<file path="src/rtl/event_blinker.sv">
// Event blinker: each accepted event produces one LED blink of ON_CYCLES followed by a
// forced OFF_CYCLES gap. Events arriving mid-blink are queued up to MAX_PENDING; any
// further event is dropped and latched in a sticky overflow flag.
module event_blinker #(
  parameter int unsigned ON_CYCLES   = 1_500_000,
  parameter int unsigned OFF_CYCLES  = 1_500_000,
  parameter int unsigned MAX_PENDING = 3,
  parameter bit          ACTIVE_LOW  = 1'b0
) (
  input  logic                               clk,
  input  logic                               reset,
  input  logic                               event_in,
  input  logic                               clr_ovf,
  output logic                               led_out,
  output logic                               busy,
  output logic [$clog2(MAX_PENDING+1)-1:0]   pending,
  output logic                               overflow
);

  localparam int unsigned CntMax = (ON_CYCLES > OFF_CYCLES) ? ON_CYCLES : OFF_CYCLES;
  localparam int unsigned CW     = $clog2(CntMax + 1);
  localparam int unsigned PW     = $clog2(MAX_PENDING + 1);

  localparam logic [CW-1:0] OnLoad  = CW'(ON_CYCLES);
  localparam logic [CW-1:0] OffLoad = CW'(OFF_CYCLES);
  localparam logic [CW-1:0] CntOne  = CW'(1);
  localparam logic [PW-1:0] PendMax = PW'(MAX_PENDING);

  typedef enum logic [1:0] {StIdle, StOn, StOff} state_e;

  state_e          state_q;
  logic [CW-1:0]   cnt_q;
  logic [PW-1:0]   pending_q;
  logic            overflow_q;
  logic            led_q;

  logic            last_off;
  logic            queue_evt;
  logic            pend_inc;
  logic            pend_drop;

  // Classify the incoming event: consumed by the FSM, queued, or dropped when full.
  always_comb begin
    last_off  = (state_q == StOff) && (cnt_q == CntOne);
    // On the last OFF cycle the event either starts the next blink directly or
    // cancels against the queued one being consumed, so it is never queued there.
    queue_evt = event_in && (state_q != StIdle) && !last_off;
    pend_inc  = queue_evt && (pending_q != PendMax);
    pend_drop = queue_evt && (pending_q == PendMax);
  end

  // Blink FSM with shared phase counter, event queue, overflow flag and registered LED.
  always_ff @(posedge clk) begin
    if (reset) begin
      state_q    <= StIdle;
      cnt_q      <= '0;
      pending_q  <= '0;
      overflow_q <= 1'b0;
      led_q      <= ACTIVE_LOW;
    end else begin
      // A drop in the same cycle as a clear keeps the flag set.
      if (pend_drop) begin
        overflow_q <= 1'b1;
      end else if (clr_ovf) begin
        overflow_q <= 1'b0;
      end

      if (pend_inc) begin
        pending_q <= pending_q + 1'b1;
      end

      unique case (state_q)
        StIdle: begin
          if (event_in) begin
            state_q <= StOn;
            cnt_q   <= OnLoad;
            led_q   <= ~ACTIVE_LOW;
          end
        end
        StOn: begin
          if (cnt_q == CntOne) begin
            state_q <= StOff;
            cnt_q   <= OffLoad;
            led_q   <= ACTIVE_LOW;
          end else begin
            cnt_q <= cnt_q - 1'b1;
          end
        end
        StOff: begin
          if (cnt_q == CntOne) begin
            if (pending_q != '0) begin
              state_q <= StOn;
              cnt_q   <= OnLoad;
              led_q   <= ~ACTIVE_LOW;
              // A simultaneous new event replaces the consumed one.
              if (!event_in) begin
                pending_q <= pending_q - 1'b1;
              end
            end else if (event_in) begin
              state_q <= StOn;
              cnt_q   <= OnLoad;
              led_q   <= ~ACTIVE_LOW;
            end else begin
              state_q <= StIdle;
              cnt_q   <= '0;
            end
          end else begin
            cnt_q <= cnt_q - 1'b1;
          end
        end
        default: begin
          state_q <= StIdle;
          cnt_q   <= '0;
          led_q   <= ACTIVE_LOW;
        end
      endcase
    end
  end

  assign led_out  = led_q;
  assign busy     = (state_q != StIdle);
  assign pending  = pending_q;
  assign overflow = overflow_q;

endmodule

</file>
<file path="config.mk">
export PLATFORM = asap7
export DESIGN_NAME = event_blinker
export DESIGN_NICKNAME = d
export VERILOG_FILES = /design/src/rtl/event_blinker.sv
export SDC_FILE = /design/constraint.sdc
export NUM_CORES = 1
export LEC_CHECK = 0
export BUFFER_PORTS_ARGS = -buffer_cell BUFx2_ASAP7_75t_R
export CAP_MARGIN = 15
export CORE_MARGIN = 1
export CORE_UTILIZATION = 60
export CORNER = BC
export DETAILED_ROUTE_END_ITERATION = 12
export PLACE_DENSITY = 0.83
export RECOVER_POWER = 100
export SETUP_SLACK_MARGIN = 15.0
export SLEW_MARGIN = 40
export SYNTH_ARGS = -nofsm -noshare
export SYNTH_HDL_FRONTEND = slang
export SYNTH_SLANG_ARGS = --single-unit
</file>
<file path="constraint.sdc">
# times in ps, capacitances in fF
create_clock -name clk -period 281 [get_ports clk]
set_clock_uncertainty 20 [all_clocks]
set_input_delay 0 -clock clk [delete_from_list [all_inputs] [get_ports clk]]
set_output_delay 0 -clock clk [all_outputs]
set_load 2 [all_outputs]
</file>
# [Word level (Yosys, flattened, before mapping)]
# Cells that the tools add are included.
# Widths: inputs -> output; s select.
[totals] word_cells=52 output_inout_bits=5 ff_bits=27 in_bits=4
[op_classes] mux=24 eq_ne=8 n_reduce_logical=12 n_addsub=3
[ops] op="$mux 21" n=5
[ops] op="$pmux 21 s3" n=1
[ops] op="$eq 21x1->1 const B" n=1
[ops] op="$sub 21x1->21 const B" n=1
[ops] op="$mux 2" n=8
[ops] op="$mux 1" n=8
[ops] op="$ne 2x2->1 const B" n=3
[ops] op="$pmux 2 s3" n=1
[ops] op="$reduce_bool 2->1" n=3
[ops] op="$logic_and 1x1->1" n=5
[ops] op="$eq 2x2->1 const B" n=2
[ops] op="$pmux 1 s3" n=1
[ops] op="$reduce_and 3->1" n=1
[ops] op="$add 2x1->2 const B" n=1
[ops] op="$eq 2x1->1 const B" n=1
[ops] op="$logic_not 2->1" n=1
[ops] op="$ne 2x1->1 const B" n=1
[ops] op="$reduce_and 2->1" n=1
[ops] op="$sub 2x1->2 const B" n=1
[ops] op="$logic_not 1->1" n=1

# [Longest topological paths before layout]
# Gate-level depths: netlist of run 1.
[depth] word_depth=10 ltp_mapped=7 ltp_nobuf=5

# [Worst setup path after synthesis of run 1]
# OpenSTA, ideal clock, no wires.
[synth_path] path_type="reg-to-reg" startpoint="register cnt_q[18]" endpoint="register cnt_q[14]" setup_slack_ps=61.1 t_required_ps=245.8 arrival_ps=184.7 stages_incl_launch_ff=8 period_less_slack_ps=219.9 setup_ps=15.2 n_path_buf=2 cell_sequence="DFFHQNx1 BUFx6f AND4x1 AND4x1 BUFx6f AND4x2 AO21x2 OA211x2"
[synth_between] elab_chain_len=3 elab_cells_between_ends=4 classes_between="1 x eq/ne; 3 x mux"
[synth_lines] element="start: declaration" line="32" rtl="logic [CW-1:0] cnt_q;"
[synth_lines] element="start signal: assignment" line="76" rtl="cnt_q <= OnLoad;"
[synth_lines] element="start signal: assignment" line="83" rtl="cnt_q <= OffLoad;"
[synth_lines] element="start signal: assignment" line="86" rtl="cnt_q <= cnt_q - 1'b1;"
[synth_lines] element="$eq 21x1->1 *" line="81, 90"
[synth_lines] element="$mux 21 (on tied branches)" line="90, 81"
[synth_lines] element="$pmux 21 s3 *" line="72" rtl="unique case (state_q)"
# Mark *: on every way between the ends. The rest lies on a longest branch, timed or not.
# A chain may end at the register's enable or synchronous reset.

# [Worst setup path after layout of run 1]
[layout_path] startpoint="register state_q[0]" endpoint="register cnt_q[4]"
[layout_between] elab_chain_len=2 elab_cells_between_ends=5 classes_between="3 x eq/ne; 1 x mux; 1 x reduce/logical"
[layout_lines] element="start: declaration" line="31" rtl="state_e state_q;"
[layout_lines] element="start signal: assignment" line="55" rtl="state_q <= StIdle;"
[layout_lines] element="start signal: assignment" line="75" rtl="state_q <= StOn;"
[layout_lines] element="start signal: assignment" line="82" rtl="state_q <= StOff;"
[layout_lines] element="$eq 2x2->1 (tied with other cells)" line="72"
[layout_lines] element="$pmux 21 s3 or $ne 2x2->1 (tied branches)"
# Several ways; a longest one is shown, not always the timed one.

==> results_dict.tcl, run 1 <==
set metrics [dict create \
    drc 0 \
    yosysSeqAreaShare_pct 28.74 \
    yosysWarnings 1 \
    grt_max_degree 17 \
    syn_avg_cell_area_um2 0.1317 \
    path_clk_slew_ps 37 \
    fin_nets 228 \
    rsz0062_at_grt "no" \
    cts_buffers 3 \
    ant_nets 0 \
    first_pass_iters 4 \
    min_to "overflow$_SDFFE_PP0P_" \
    worst_slew_pin_slew_ps 74.53 \
    synth_nets 212 \
    finalWirelength_um 552 \
    place_area_um2 28.08 \
    postCtsSetupBuffers 0 \
    port_buffers 8 \
    critical_path_class "register to register" \
    fin_crit_sh_pct 90.75 \
    critPathMaxFanout 13 \
    cts_sinks 27 \
    layout_commonest_cell "DFFHQNx1" \
    r2r_start "state_q[0]$_SDFFE_PP0P_" \
    clk_latency_ps 40 \
    instances_no_fill 271 \
    m4_length_um 44 \
    seqCellArea_um2 7.873 \
    hpwl_um 381.5 \
    period_needed_ps 255.0 \
    globalplace.congestion 0.5467 \
    grt_use_total_pct 9.169 \
    h-tree-depth 1 \
    wl_m2_um 207 \
    grt_pass1_wl_um 904 \
    finalPower_uw 383.1 \
    crit_path_end_kind "register" \
    r2r_end "cnt_q[4]$_SDFFE_PP0P_" \
    final_cell_mix "DFFHQNx1, BUFx2, INVx1" \
    hold_violations 0 \
    initial_core_util_pct 63.14 \
    fmax_mhz 3922 \
    required_ps 293 \
    die_area_um2 76.69 \
    syn_area_um2 27.40 \
    syn_to_final_growth_pct 7.663 \
    maxCapViolations 0 \
    hp-class "input pin to register" \
    wire_per_inst_um 2.037 \
    multiInputGateArea_um2 17.13 \
    yosysUniqueCellTypes 36 \
    critPathSlowestCell "DFFHQNx1" \
    diodes 0 \
    die_h_um 8.757 \
    crit_path_max_incr_delay_ps 67 \
    die_x_um 8.757 \
    p_sw_uw 129.1 \
    hold_depth 7 \
    cellPowerDensity_nw_per_um2 12990 \
    cp.arrival_ps 267 \
    p_leak_uw 0.01683 \
    setup_viol 0 \
    p_int_uw 254.0 \
    grt_pass1_vias 1883 \
    swShare_pct 33.70 \
    fillers 227 \
    rr_worst_depth 5 \
    drive_above_1_share_pct 36.32 \
    cts_tree "built" \
    coreArea_um2 43.39 \
    outcome "complete, no violations" \
    clockBufferDepth 2 \
    reg2reg_slack_ps 26 \
    pwr-share-seq_pct 45.7 \
    dp_cells 253 \
    ir_drop_mv 3.208 \
    io_pins 9 \
    design_area_um2 29.50 \
    vias 2120 \
    cpLargestDelayFamily "flip-flops" \
    finalMaxSlewViolations 0 \
    grt_overflow 0 \
    drt_iter0_markers 24 \
    ys.flop_type "DFFHQNx1" \
    max-slew-margin-rel_pct 76.71 \
    power_frac_clock_pct 22.4 \
    root_buffer "BUFx2" \
    rows 24 \
    fin_tns_setup_ps 0 \
    drt-vias-per-instance 7.823 \
    hp-start "clr_ovf" \
    crit_path_start_kind "register" \
    ys_ff_latch 27 \
    wl_m3_um 288 \
    ys_async_sr_fraction_pct 0 \
    path_buf_inv 2 \
    pwr-share-comb_pct 31.9 \
    synth_cells 208 \
    crit_chain "INVx1 -> OR3x1 -> OA211x2 -> AOI211x1 -> BUFx2" \
    whs_ps 5.619 \
]
## registers in the layout, indices dropped and copies added (netlist names)
register,count
overflow,1
state_q,2
cnt_q,21
pending,2
led_out,1
## metal layers
| layer | track usage [%] | part of all wire, % | vias up |
|---|---|---|---|
| M1 | - | - | 805 |
| M2 | 20.85 | 38 | 1183 |
| M3 | 19.69 | 52 | 119 |
| M4 | 1.930 | 8.0 | 13 |
| M5 | 1.515 | 2.2 | 0 |
| M6 | 0 | 0 | 0 |
| M7 | 0 | 0 | - |
## cells in the mapped netlist, drive strengths merged (2+ instances only)
library cell	number	area [um2]
AO32	4	0.4666
AO221	5	0.7290
AOI21	5	0.5832
NOR2	9	0.7873
OA211	12	1.400
AO21	9	0.8019
AND5	4	0.4666
AO31	4	0.9331
AO211	2	0.4666
NAND3	2	0.3208
OR2	4	0.3499
OR4	2	0.2041
AND4	10	1.050
NAND2	12	1.050
BUF	13	1.473
AND2	11	1.021
XNOR2	3	0.4811
OAI21	4	0.4666
AOI211	5	0.8748
OR3	6	0.5540
OA21	14	1.429
AND3	11	0.9623
AOI221	6	1.225
INV	20	0.8748
OR5	2	0.2333
DFFHQN	27	7.873
## how the worst max path moves through the flow
stage / start / cells after the start / end / slack, ps
2_1_floorplan: cnt_q[18]$_SDFFE_PP0P_ / 7 / cnt_q[14]$_SDFFE_PP0P_ / 61
3_3_place_gp: cnt_q[18]$_SDFFE_PP0P_ / 5 / cnt_q[18]$_SDFFE_PP0P_ / 42
3_5_place_dp: cnt_q[18]$_SDFFE_PP0P_ / 5 / cnt_q[15]$_SDFFE_PP0P_ / 39
4_1_cts: cnt_q[18]$_SDFFE_PP0P_ / 5 / cnt_q[6]$_SDFFE_PP0P_ / 40
5_1_grt: state_q[0]$_SDFFE_PP0P_ / 5 / cnt_q[4]$_SDFFE_PP0P_ / 22
6_report: state_q[0]$_SDFFE_PP0P_ / 5 / cnt_q[4]$_SDFFE_PP0P_ / 26
## power by group through the flow
stage | logic, uW | clock network [uW] | registers (uW)
after global routing | 127 | 89.4 | 176
after global placement | 114 | 0 | 179
after detailed placement | 116 | 0 | 180
after floorplan | 114 | 0 | 176
final | 122 | 85.9 | 175
after CTS | 121 | 86.0 | 175
## timing repair
action | 4_1_cts | 5_1_grt
hold endpoints to repair | 21 | 0
hold buffers | 14 | 0
resized for setup | 0 | 0
## cells by family after synthesis
kind of cell / count (synthesis) / synth area share, %
AOI/OAI and AO/OA: 70 / 34.22
xor gates and xnor gates: 4 / 2.342
buffers and inverters: 33 / 8.568
DFF: 27 / 28.74
and+or+nand+nor: 74 / 26.13
## stage by stage
stage | setup WS, ps | util (%)
2_1_floorplan | 61.12 | -
6_report | 26.00 | 67.98
3_3_place_gp | 42.48 | 64.72
4_1_cts | 40.31 | 68.11
3_5_place_dp | 39.30 | 64.72
5_1_grt | 22.24 | 67.98
## area by class of cell
| cell class | count | area share [%] |
|---|---|---|
| Inverter | 20 | 2.966 |
| Sequential cell | 27 | 26.69 |
| Tap cell | 48 | 4.745 |
| Multi-Input combinational cell | 148 | 58.08 |
| Timing Repair Buffer | 24 | 5.981 |
| Clock buffer | 4 | 1.532 |
## tightest hold or removal path: stages
cell and delay (ps):
BUFx2 10, BUFx2 12, BUFx2 12, NOR2x1 6, BUFx2 12, OA21x2 15
BUFx2 13
Power figures use the tool's default switching activity.
==> run 2, diff against run 1 <==
==> constraint.sdc (replaced) <==
# times in ps, capacitances in fF
create_clock -name clk -period 264 [get_ports clk]
set_clock_uncertainty 20 [all_clocks]
set_input_delay 0 -clock clk [delete_from_list [all_inputs] [get_ports clk]]
set_output_delay 0 -clock clk [all_outputs]
set_load 2 [all_outputs]
==> run 2 against run 1 <==
Total power up 0.70%. Highest routed layer unchanged. Sequential share of layout area barely moved. Cell count up 0.74%. Routed wire length down 2.7%. Largest power group unchanged.
==> results_dict.tcl, run 2 (synthesis results as in run 1) <==
set metrics [dict create \
    cts_tree "built" \
    outcome "complete, no violations" \
    fin_crit_sh_pct 93.50 \
    die_area_um2 76.69 \
    place_worst_setup_slack_ps 26.26 \
    drc 0 \
    critPathMaxFanout 8 \
    wl_m3_um 282 \
    top_register "cnt_q" \
    r2r_end "cnt_q[6]$_SDFFE_PP0P_" \
    port_buffers 8 \
    layout_commonest_cell "DFFHQNx1" \
    fillers 201 \
    required_ps 273 \
    root_buffer "BUFx2" \
    rsz0062_at_grt "no" \
    h-tree-depth 1 \
    fin_tns_setup_ps 0 \
    wl_m2_um 198 \
    setup_slack_ps 17.17 \
    vias 2095 \
    clk_latency_ps 38 \
    ant_nets 0 \
    diodes 0 \
    crit_path_end_kind "register" \
    die_x_um 8.757 \
    grt_use_total_pct 8.810 \
    hp-class "input pin to register" \
    largest_reg_flops 21 \
    rows 24 \
    globalplace.congestion 0.5318 \
    grt_max_degree 17 \
    grt_pass1_wl_um 880 \
    drt_iter0_markers 48 \
    clockBufferDepth 2 \
    cts_buffers 3 \
    path_clk_slew_ps 34 \
    die_h_um 8.757 \
    grt_pass1_vias 1953 \
    drt-vias-per-instance 7.674 \
    reg2reg_slack_ps 17 \
    cts_sinks 27 \
    max-slew-margin-rel_pct 71.27 \
    fmax_mhz 4051 \
    hp-start "event_in" \
    first_pass_iters 4 \
    finalMaxSlewViolations 0 \
    period_needed_ps 246.8 \
    ir_drop_mv 2.956 \
    io_pins 9 \
    maxCapViolations 0 \
    min_to "pending[0]$_SDFF_PP0_" \
    hold_depth 5 \
    syn_to_final_growth_pct 7.769 \
    crit_path_start_kind "register" \
    setup_viol 0 \
    finalWirelength_um 537 \
    initial_core_util_pct 63.14 \
    wire_per_inst_um 1.967 \
    fin_nets 230 \
    hpwl_um 385.6 \
    r2r_start "cnt_q[18]$_SDFFE_PP0P_" \
    cellPowerDensity_nw_per_um2 13070 \
    hold_violations 0 \
    critical_path_class "register to register" \
    final_cell_mix "DFFHQNx1, BUFx2, INVx1" \
    grt_overflow 0 \
    m4_length_um 46 \
    p_leak_uw 0.01686 \
    rr_worst_depth 5 \
    drive_above_1_share_pct 36.89 \
    worst_slew_pin_slew_ps 91.94 \
    coreArea_um2 43.39 \
    cp.arrival_ps 256 \
]
## run 2: worst max-delay path, stage by stage (launching register included)
cell      delay (ps)
DFFHQNx1          59
AND4x1            25
AND4x1            44
AND4x1            47
AO221x1           22
OA211x2           19
## run 2: cell type report
cell class / instances / area [um2] / area share (%)
clock buffers: 4 / 0.2916 / 0.9877
flip-flops and latches: 27 / 7.873 / 26.67
multi-input cells: 148 / 17.13 / 58.02
repair buffers: 26 / 1.954 / 6.617
well taps: 48 / 1.400 / 4.741
inverters: 20 / 0.8748 / 2.963
## run 2: worst max path at each step
stage | startpoint | endpoint | slack, ps | cells past startpoint
after floorplan | cnt_q[18]$_SDFFE_PP0P_ | cnt_q[14]$_SDFFE_PP0P_ | 44 | 7
after global routing | cnt_q[18]$_SDFFE_PP0P_ | cnt_q[18]$_SDFFE_PP0P_ | 12 | 5
after global placement | cnt_q[18]$_SDFFE_PP0P_ | cnt_q[14]$_SDFFE_PP0P_ | 29 | 5
after detailed placement | cnt_q[18]$_SDFFE_PP0P_ | cnt_q[18]$_SDFFE_PP0P_ | 26 | 5
after CTS | cnt_q[18]$_SDFFE_PP0P_ | cnt_q[6]$_SDFFE_PP0P_ | 26 | 5
final | cnt_q[18]$_SDFFE_PP0P_ | cnt_q[6]$_SDFFE_PP0P_ | 17 | 5
## run 2: through the flow
step / hold WS, ps / utilization [%] / power, uW / std cells / area, um2
3_5_place_dp: 2.343 / 65.52 / 317.9 / 257 / 28.43
2_1_floorplan: -9.679 / - / 309.2 / 208 / 27.40
5_1_grt: 1.154 / 68.04 / 393.9 / 273 / 29.52
4_1_cts: 0.07581 / 68.21 / 384.8 / 273 / 29.60
6_report: 1.420 / 68.04 / 385.8 / 273 / 29.52
3_3_place_gp: 2.318 / 65.52 / 314.9 / 257 / 28.43
## run 2: power breakdown
| group | internal [uW] | leakage (uW) | total (uW) | switching, uW |
|---|---|---|---|---|
| logic | 61.5 | 0.0123 | 133 | 71.6 |
| registers | 169 | 0.00435 | 184 | 15.4 |
| clock network | 20.5 | 0.000174 | 68.5 | 48.1 |
## run 2: timing repair
action                                  4_1_cts  5_1_grt
resized for setup                             0        0
hold buffers                                 12        0
hold endpoints to repair                     21        0
endpoints found under the setup margin        0        0
setup buffers                                 0        0
## run 2: layer usage
metal  track usage, %  part of all wire (%)
M2              19.60                    37
M6                  0                     0
M4              1.609                   8.6
M7                  0                     0
M3              19.32                    53
M5              1.684                   1.7
